[src/rtl/iic_nco_quad.sv]
// rtl/iic_nco_quad.sv - quadrature NCO: phase accumulator, quarter-wave LUT, 2-stage sin/cos pipeline
module iic_nco_quad #(
    parameter int  BW        = 16,
    parameter int  PHASE_W   = 24,
    parameter int  LUT_SIZE  = 6,
    parameter real SINE_AMPL = 0.9
) (
    input  logic                       clk_i,
    input  logic                       rst_i,
    input  logic                       en_i,
    input  logic                       data_rd_i,
    input  logic                       sync_i,
    input  logic [PHASE_W-1:0]         freq_i,
    input  logic [LUT_SIZE-1:0]        phase_ofs_i,
    input  logic [3:0]                 atten_i,
    output logic signed [BW-1:0]       sin_o,
    output logic signed [BW-1:0]       cos_o,
    output logic                       valid_o
);
    localparam int  N  = 2 ** LUT_SIZE;
    localparam int  Q  = N / 4 + 1;
    localparam int  AW = LUT_SIZE - 2;
    localparam real PI = 3.14159265358979323846;

    function automatic logic [Q*BW-1:0] build_lut();
        logic [Q*BW-1:0] t;
        real             pk;
        t  = '0;
        pk = SINE_AMPL * (2.0 ** (BW - 1) - 1.0);
        for (int k = 0; k < Q; k++) begin
            t[k*BW +: BW] = BW'($rtoi(pk * $sin(k * 2.0 * PI / N)));
        end
        return t;
    endfunction

    localparam logic [Q*BW-1:0] LUT_ROM = build_lut();

    // Mirror the quarter wave through the quadrant bits of the full-wave index.
    function automatic logic signed [BW-1:0] quad_lookup(input logic [LUT_SIZE-1:0] i);
        logic [1:0]             qd;
        logic [AW-1:0]          a;
        logic [AW:0]            k;
        logic signed [BW-1:0]   mag;
        qd  = i[LUT_SIZE-1 -: 2];
        a   = i[AW-1:0];
        k   = qd[0] ? ((AW+1)'(N / 4) - {1'b0, a}) : {1'b0, a};
        mag = LUT_ROM[k*BW +: BW];
        return qd[1] ? -mag : mag;
    endfunction

    logic [PHASE_W-1:0]    acc;
    logic [PHASE_W-1:0]    acc_nx;
    logic [LUT_SIZE-1:0]   sin_idx;
    logic [LUT_SIZE-1:0]   cos_idx;
    logic signed [BW-1:0]  s1_sin;
    logic signed [BW-1:0]  s1_cos;
    logic                  v1;

    // Stage 1 looks up the post-update phase so a read's sample lands two edges later.
    always_comb begin
        acc_nx = acc;
        if (sync_i) begin
            acc_nx = '0;
        end else if (en_i && data_rd_i) begin
            acc_nx = acc + freq_i;
        end
    end

    assign sin_idx = acc_nx[PHASE_W-1 -: LUT_SIZE] + phase_ofs_i;
    assign cos_idx = sin_idx + LUT_SIZE'(N / 4);

    always_ff @(posedge clk_i) begin
        if (rst_i) begin
            acc     <= '0;
            s1_sin  <= '0;
            s1_cos  <= '0;
            v1      <= 1'b0;
            sin_o   <= '0;
            cos_o   <= '0;
            valid_o <= 1'b0;
        end else begin
            acc     <= acc_nx;
            s1_sin  <= en_i ? quad_lookup(sin_idx) : '0;
            s1_cos  <= en_i ? quad_lookup(cos_idx) : '0;
            v1      <= en_i & data_rd_i;
            sin_o   <= s1_sin >>> atten_i;
            cos_o   <= s1_cos >>> atten_i;
            valid_o <= v1;
        end
    end
endmodule

[config.mk]
export PLATFORM = asap7
export DESIGN_NAME = iic_nco_quad
export DESIGN_NICKNAME = d
export VERILOG_FILES = /design/src/rtl/iic_nco_quad.sv
export SDC_FILE = /design/constraint.sdc
export NUM_CORES = 1
export LEC_CHECK = 0
export ABC_CLOCK_PERIOD_IN_PS = 957
export BUFFER_PORTS_ARGS = -buffer_cell BUFx2_ASAP7_75t_R
export CORE_ASPECT_RATIO = 1.25
export CORE_MARGIN = 1
export CORE_UTILIZATION = 51
export CORNER = TC
export DETAILED_ROUTE_END_ITERATION = 12
export PLACE_DENSITY = 0.71
export SLEW_MARGIN = 5
export SYNTH_ARGS = -nofsm -noshare
export SYNTH_HDL_FRONTEND = slang
export SYNTH_SLANG_ARGS = --single-unit
[constraint.sdc]
# times in ps, capacitances in fF
create_clock -name clk_i -period 957 [get_ports clk_i]
set_clock_uncertainty 5 [all_clocks]
set_input_delay 143.55 -clock clk_i [delete_from_list [all_inputs] [get_ports clk_i]]
set_output_delay 143.55 -clock clk_i [all_outputs]
set_load 0.5 [all_outputs]
==> reports/results.md, run 1 <==
| Stage | Result | Value |
|:---|:---|:---|
| run status | Status | finished clean |
| clock tree | Clock root buffer | BUFx4_ASAP7_75t_R |
| worst setup path | Worst reg2reg path endpoint | s1_cos[4] |
| finish | Area added between synthesis and finish | 6.150% |
| worst hold path | Number of instances on the worst hold path | 1 |
| drt | Via total after detailed routing | 8,607 |
| drt | Detailed router's first-iteration violation count | 292 |
| worst setup path | Top delay family on crit path | compound AO/OA/AOI/OAI gates |
| yosys | Yosys top cell area share | 22.05% |
| worst setup path | Number of cells on the worst reg-to-reg path | 25 |
| clock tree | Number of setup buffers added after CTS | 0 |
| clock tree | Post-CTS clock slew at the launch and capture registers of the worst setup and hold paths | 26 ps |
| drt | Number of iterations in the first detailed-routing pass | 4 |
| floorplanning | Die Height | 19.08 µm |
| finish | Antenna Diode Count | 0 |
| power | Static leakage | 107.4 nW |
| drt | Sum of M3 wire segment lengths after detailed routing | 1.145 mm |
| worst setup path | Critical Path AT | 915 ps |
| drt | DRC errors left | 0 |
| power | Largest voltage drop on the vdd net | 1.048 mV |
| yosys | Area of the mapped netlist | 119.0 µm² |
| sta | Hold violation count in the final report | 0 |
| drt | Via density per instance | 7.338 |
| clock tree | Post-CTS Hold Buffers | 0 |
| worst setup path | Startpoint Class | input pin |
| yosys | Cell variety after synth | 52 |
| floorplanning | Core area | 227.8 µm² |
| global route | Sum of overflow across all layers after global routing | 0 |
| sta | Peak Freq | 1154 MHz |
| worst setup path | Count of buffer and inverter cells on the critical path | 2 |
| clock tree | Max Buffers Root-to-Sink | 2 |
| worst setup path | Worst reg2reg startpoint | acc[0] |
| clock tree | Clk sinks | 90 |
| global route | Vias in the first global route | 7,864 |
| drt | Wire length on M2 | 837 µm |
| place | GPL Wtd Cong | 0.6489 |
| clock tree | Number of gates resized after CTS | 0 |
| floorplanning | Top-Level Pins | 72 |
| yosys | Cells after Synth | 1,010 |
| yosys | Syn. warnings | 1 |
| worst hold path | Class of the most critical hold timing path | flop to flop |
| worst setup path | Worst Setup EP | s1_cos[4] |
| global route | Maximum number of pins on one net before global-route repair | 43 |
| worst setup path | Required time of the worst setup path | 1005 ps |
| floorplanning | Standard-cell rows | 62 |
| worst setup path | Largest driver fanout on the critical path | 11 |
| place | Total placed cells including tap cells | 1,157 |
| worst setup path | Maximum cell stage delay along the critical path | 51 ps |
| yosys | Seq cells post-synth | 90 |
| clock tree | TritonCTS clock tree | done |
| worst setup path | Endpoint kind of the worst setup timing path | flop |
| global route | Global-route total usage across every layer | 9.100% |
| sta | Max-slew violation total from the final report | 0 |
| sta | Transition time at the pin with the least slew margin | 209.2 ps |
| yosys | Portion of the post-synthesis area used by sequential elements | 22.05% |
| sta | RSZ-0062 raised after global routing | false |
| job | Max-cap violations | 0 |
| clock tree | Number of H-tree levels | 3 |
| drt | Routed Antenna Nets | 0 |
| power | Power density cells | 3265 mW/mm² |
| drt | Final wirelength | 2.226 mm |
| place | Count of buffers inserted at the top-level ports | 71 |
| drt | WL per Instance | 1.898 µm |
| worst setup path | Worst setup path class | input pin to flop |
| drt | Routed length on M4 | 159 µm |
| place | DP HPWL | 1.796 mm |
| finish | Share of cells above drive strength 1 | 42.71% |
| global route | Global-route wire length before repair | 3.630 mm |
| floorplanning | Die area | 298.8 µm² |
| finish | Nets | 1,085 |
| clock tree | Total clock buffers created by CTS | 9 |
| sta | Final period utilization | 90.58% |
| worst setup path | CP Launch Point | freq_i[0] |
| floorplanning | Die width | 15.66 µm |
| yosys | Syn avg cell area | 0.1178 µm² |
| sta | Final critical-path required period | 866.9 ps |
| finish | Post-route insts no fill | 1,173 |
| worst setup path | Cell count along the critical path | 25 |
| worst setup path | Slack of the worst reg-to-reg path | 104 ps |
| sta | Accumulated negative setup slack | 0 ps |
| sta | Slew Limit Headroom | 34.63% |
| sta | Final setup vio count | 0 |
| clock tree | Clock latency on the worst-skew pair | 68 ps |
| worst setup path | Most numerous cell on the critical path | AND2x2_ASAP7_75t_R |
| yosys | Synth Net Count | 1,051 |
| yosys | Top flip-flop cell by instance count after synthesis | DFFHQNx1_ASAP7_75t_R |
| yosys | Largest area contributor in the netlist | DFFHQNx1_ASAP7_75t_R |
| yosys | Largest cells by area after synthesis | DFFHQNx1_ASAP7_75t_R (22%), XNOR2x2_ASAP7_75t_R (7.0%), AND2x2_ASAP7_75t_R (6.5%), AO21x1_ASAP7_75t_R (6.0%), OA21x2_ASAP7_75t_R (5.8%) |
| worst setup path | Critical-path top delay cell | FAx1_ASAP7_75t_R |
| yosys | Ys async rst share | 0% |
| floorplanning | Effective utilization at floorplan | 52.25% |
[synthesized netlist by cell type (6+ instances only)]
| cell | n |
|---|---|
| INVx1_ASAP7_75t_R | 95 |
| DFFHQNx1_ASAP7_75t_R | 90 |
| AND2x2_ASAP7_75t_R | 89 |
| AO21x1_ASAP7_75t_R | 82 |
| OA21x2_ASAP7_75t_R | 68 |
| NAND2x1_ASAP7_75t_R | 61 |
| OA211x2_ASAP7_75t_R | 56 |
| NOR2x1_ASAP7_75t_R | 52 |
| OR3x1_ASAP7_75t_R | 52 |
| XNOR2x2_ASAP7_75t_R | 52 |
| AND3x1_ASAP7_75t_R | 51 |
| BUFx2_ASAP7_75t_R | 41 |
| OAI21x1_ASAP7_75t_R | 35 |
| OR2x2_ASAP7_75t_R | 24 |
| XOR2x2_ASAP7_75t_R | 17 |
| AOI21x1_ASAP7_75t_R | 16 |
| AO221x1_ASAP7_75t_R | 11 |
| AND4x1_ASAP7_75t_R | 10 |
| MAJx2_ASAP7_75t_R | 9 |
| AO211x2_ASAP7_75t_R | 7 |
| BUFx3_ASAP7_75t_R | 7 |
| NOR3x1_ASAP7_75t_R | 7 |
| OA22x2_ASAP7_75t_R | 7 |
| NAND3x1_ASAP7_75t_R | 6 |
| OA31x2_ASAP7_75t_R | 6 |
[sequential cells by signal (all words and copies together), names as in the netlist]
| register | count |
|---|---|
| acc | 24 |
| cos_o | 16 |
| s1_cos | 16 |
| s1_sin | 16 |
| sin_o | 16 |
| v1 | 1 |
| valid_o | 1 |
[stage by stage]
stage	instance area [µm²]	utilization, %	setup slack, ps	total power, mW	hold WS [ps]
global placement	123.9	54.40	26.00	0.3299	46.04
CTS	126.3	55.46	94.48	0.4133	43.42
global route	126.3	55.46	75.77	0.4259	46.07
floorplan	119.0	-	51.87	0.3107	43.86
detailed placement	123.9	54.40	21.41	0.3305	46.82
finish	126.3	55.46	90.11	0.4125	44.53
[worst reg2reg max path, stage by stage (launching register included)]
cell and delay, ps:
DFFHQNx1_ASAP7_75t_R 62, INVx1_ASAP7_75t_R 17, AND2x2_ASAP7_75t_R 23, FAx1_ASAP7_75t_R 22, AO21x1_ASAP7_75t_R 27, OA211x2_ASAP7_75t_R 42, OA21x2_ASAP7_75t_R 32, OA31x2_ASAP7_75t_R 31
AND2x2_ASAP7_75t_R 24, OA21x2_ASAP7_75t_R 24, MAJx2_ASAP7_75t_R 28, MAJx2_ASAP7_75t_R 28, XNOR2x2_ASAP7_75t_R 28, AND2x2_ASAP7_75t_R 20, XNOR2x2_ASAP7_75t_R 35, AND2x2_ASAP7_75t_R 22
FAx1_ASAP7_75t_R 51, BUFx3_ASAP7_75t_R 38, OA33x2_ASAP7_75t_R 48, OA22x2_ASAP7_75t_R 44, OA211x2_ASAP7_75t_R 47, OR4x1_ASAP7_75t_R 40, OAI22x1_ASAP7_75t_R 20, AND4x1_ASAP7_75t_R 40
OA21x2_ASAP7_75t_R 25, AO21x1_ASAP7_75t_R 15
[power by group]
group	switching [mW]	internal [mW]	total, mW
Combinational	0.0920	0.0997	0.192
Sequential	0.00658	0.128	0.134
Clock	0.0375	0.0488	0.0863
[cells in the final DEF (no fill, tap or decap), types with 10 or more instances in the layout]
cell                  count
OA211x2_ASAP7_75t_R      56
OR3x1_ASAP7_75t_R        52
AO21x1_ASAP7_75t_R       82
NAND2x1_ASAP7_75t_R      61
INVx1_ASAP7_75t_R        95
BUFx2_ASAP7_75t_R        73
XOR2x2_ASAP7_75t_R       17
OR2x2_ASAP7_75t_R        24
AND4x1_ASAP7_75t_R       10
AO221x1_ASAP7_75t_R      11
AND2x2_ASAP7_75t_R       89
OAI21x1_ASAP7_75t_R      35
AND3x1_ASAP7_75t_R       51
OA21x2_ASAP7_75t_R       68
AOI21x1_ASAP7_75t_R      16
DFFHQNx1_ASAP7_75t_R     90
XNOR2x2_ASAP7_75t_R      52
NOR2x1_ASAP7_75t_R       52
[final cells by class]
cell class / count / area [µm²]
fill: 1272 / 101.5
multi-input combinational: 770 / 84.08
sequential: 90 / 26.24
timing repair buffer: 77 / 5.759
inverter: 96 / 4.214
tap: 124 / 3.616
clock buffer: 15 / 2.347
clock inverter: 1 / 0.07290
[layer usage]
layer / GRT usage (%) / up-vias / share of wire (%)
M6: 0 / 0 / 0
M1: - / 3594 / -
M3: 19.84 / 370 / 51
M4: 1.997 / 69 / 7.1
M5: 2.788 / 0 / 3.8
M2: 19.24 / 4574 / 38
M7: 0 / - / 0
[logic make-up after synthesis]
logic type	share of synthesized area [%]
adder cells (fa/ha/maj)	1.458
buffers and inverters	7.301
AND/OR/NAND/NOR	27.93
flip-flops	22.05
XOR/XNOR	9.298
AO/OA/AOI/OAI	31.96
[worst min-delay path by stage]
stage | start | to | slack (ps)
2_1_floorplan | v1 | valid_o | 44
3_3_place_gp | v1 | valid_o | 46
3_5_place_dp | v1 | valid_o | 47
4_1_cts | v1 | valid_o | 43
5_1_grt | v1 | valid_o | 46
6_report | v1 | valid_o | 45
Power figures use the tool's default switching activity.
==> inputs of run 2 (changes only) <==
--- a/config.mk
+++ b/config.mk
@@ -12,6 +12,7 @@
 export CORE_UTILIZATION = 51
 export CORNER = TC
 export DETAILED_ROUTE_END_ITERATION = 12
+export MAX_ROUTING_LAYER = M5
 export PLACE_DENSITY = 0.71
 export SLEW_MARGIN = 5
 export SYNTH_ARGS = -nofsm -noshare
==> run 2 against run 1 <==
Non-clock buffer count up 1. Critical path depth unchanged. Hold slack got worse by 1.3 ps.
==> reports/results.md, run 2 (synthesis results as in run 1) <==
| Stage | Result | Value |
|:---|:---|:---|
| run status | Status | finished clean |
| finish | Post-route insts no fill | 1,174 |
| floorplanning | Core area | 227.8 µm² |
| finish | Most used cells in the layout excluding fill and tap cells | INVx1_ASAP7_75t_R (95), DFFHQNx1_ASAP7_75t_R (90), AND2x2_ASAP7_75t_R (89), AO21x1_ASAP7_75t_R (82), BUFx2_ASAP7_75t_R (71) |
| drt | WL per Instance | 1.925 µm |
| clock tree | Clock root buffer | BUFx4_ASAP7_75t_R |
| sta | Transition time at the pin with the least slew margin | 211.5 ps |
| finish | Storage element area | 26.24 µm² |
| drt | Final wirelength | 2.260 mm |
| worst setup path | Endpoint kind of the worst setup timing path | flop |
| global route | Global-route wire length before repair | 3.620 mm |
| floorplanning | Effective utilization at floorplan | 52.25% |
| floorplanning | Die area | 298.8 µm² |
| drt | Sum of M3 wire segment lengths after detailed routing | 1.154 mm |
| sta | Slew Limit Headroom | 33.91% |
| drt | Routed Antenna Nets | 0 |
| sta | Final critical-path required period | 868.4 ps |
| drt | Via density per instance | 7.344 |
| power | Largest voltage drop on the vdd net | 1.050 mV |
| sta | Final period utilization | 90.74% |
| worst setup path | Largest driver fanout on the critical path | 11 |
| drt | Routed length on M4 | 163 µm |
| finish | Nets | 1,086 |
| clock tree | Number of gates resized after CTS | 0 |
| place | Count of buffers inserted at the top-level ports | 71 |
| clock tree | Total clock buffers created by CTS | 9 |
| worst setup path | Worst setup path class | input pin to flop |
| finish | Antenna Diode Count | 0 |
| floorplanning | Die width | 15.66 µm |
| finish | Area added between synthesis and finish | 6.161% |
| worst setup path | Required time of the worst setup path | 1006 ps |
| finish | Multi-input combinational cell area | 84.08 µm² |
| place | Total placed cells including tap cells | 1,158 |
| sta | Max-slew violation total from the final report | 0 |
| worst hold path | Class of the most critical hold timing path | flop to flop |
| sta | Peak Freq | 1152 MHz |
| place | Placed Area | 124.0 µm² |
| place | GPL Wtd Cong | 0.7362 |
| finish | Share of cells above drive strength 1 | 42.76% |
| drt | Detailed router's first-iteration violation count | 233 |
| finish | Most common cell after layout, fill and taps aside | INVx1_ASAP7_75t_R |
| clock tree | Clk sinks | 90 |
| sta | RSZ-0062 raised after global routing | false |
| power | Static leakage | 107.4 nW |
| finish | Layout fillers | 1,276 |
| floorplanning | Top-Level Pins | 72 |
| clock tree | Number of setup buffers added after CTS | 0 |
| clock tree | Clock latency on the worst-skew pair | 70 ps |
| finish | Most flop-heavy register | acc |
| drt | Number of iterations in the first detailed-routing pass | 4 |
| finish | Final non-filler cell area | 126.4 µm² |
| place | DP HPWL | 1.794 mm |
| drt | Via total after detailed routing | 8,622 |
| finish | Max reg flops | 24 |
| clock tree | TritonCTS clock tree | done |
| worst setup path | Critical Path AT | 918 ps |
| global route | Maximum number of pins on one net before global-route repair | 43 |
| drt | DRC errors left | 0 |
| global route | Sum of overflow across all layers after global routing | 0 |
| clock tree | Number of H-tree levels | 3 |
| job | Max-cap violations | 0 |
| floorplanning | Standard-cell rows | 62 |
| sta | Hold violation count in the final report | 0 |
| clock tree | Max Buffers Root-to-Sink | 2 |
| power | Power density cells | 3258 mW/mm² |
| sta | Final setup vio count | 0 |
| floorplanning | Die Height | 19.08 µm |
| drt | Wire length on M2 | 843 µm |
| clock tree | Post-CTS clock slew at the launch and capture registers of the worst setup and hold paths | 30 ps |
| global route | Global-route total usage across every layer | 11.84% |
| global route | Vias in the first global route | 7,808 |
| clock tree | Post-CTS Hold Buffers | 0 |
| worst setup path | Startpoint Class | input pin |
| sta | Accumulated negative setup slack | 0 ps |
run 2: layout make-up:
class | instances | area share, %
clock buffers | 12 | 1.512
clock inverters | 4 | 0.3462
inverters | 96 | 3.335
multi-input cells | 770 | 66.55
flip-flops and latches | 90 | 20.77
well taps | 124 | 2.862
repair buffers | 78 | 4.627
run 2: per-layer routing:
layer / vias to the layer above / track usage, % / part of all wire, %
M7: - / - / 0
M3: 390 / 19.33 / 51
M6: 0 / - / 0
M2: 4562 / 19.47 / 37
M4: 74 / 1.798 / 7.2
M5: 0 / 3.386 / 4.4
M1: 3596 / - / -
run 2: final timing paths:
kind | slack (ps) | to | cells past startpoint | startpoint
max | 89 | s1_cos[4] | 25 | freq_i[0]
min | 43 | valid_o | 1 | v1
max reg2reg | 100 | s1_cos[4] | 25 | acc[0]
min reg2reg | 43 | valid_o | 1 | v1
run 2: through the flow:
step | utilization, % | total power, mW | setup WS, ps | hold WS [ps]
CTS | 55.47 | 0.4119 | 94.30 | 42.44
detailed placement | 54.44 | 0.3308 | 19.53 | 46.53
global placement | 54.44 | 0.3302 | 24.18 | 46.32
floorplan | - | 0.3107 | 51.87 | 43.86
finish | 55.47 | 0.4117 | 88.64 | 43.26
global route | 55.47 | 0.4246 | 73.42 | 44.73
run 2: power by group:
group	internal, mW	switching [mW]
sequential	0.128	0.00659
combinational	0.100	0.0921
clock	0.0424	0.0428
total	0.270	0.141
run 2: critical path, stage by stage:
cell and delay [ps]:
BUFx2_ASAP7_75t_R 16, AND2x2_ASAP7_75t_R 22, FAx1_ASAP7_75t_R 23, AO21x1_ASAP7_75t_R 27, OA211x2_ASAP7_75t_R 41, OA21x2_ASAP7_75t_R 31, OA31x2_ASAP7_75t_R 31, AND2x2_ASAP7_75t_R 24
OA21x2_ASAP7_75t_R 24, MAJx2_ASAP7_75t_R 28, MAJx2_ASAP7_75t_R 28, XNOR2x2_ASAP7_75t_R 28, AND2x2_ASAP7_75t_R 20, XNOR2x2_ASAP7_75t_R 35, AND2x2_ASAP7_75t_R 22, FAx1_ASAP7_75t_R 51
BUFx3_ASAP7_75t_R 38, OA33x2_ASAP7_75t_R 47, OA22x2_ASAP7_75t_R 43, OA211x2_ASAP7_75t_R 46, OR4x1_ASAP7_75t_R 40, OAI22x1_ASAP7_75t_R 20, AND4x1_ASAP7_75t_R 40, OA21x2_ASAP7_75t_R 25
AO21x1_ASAP7_75t_R 16
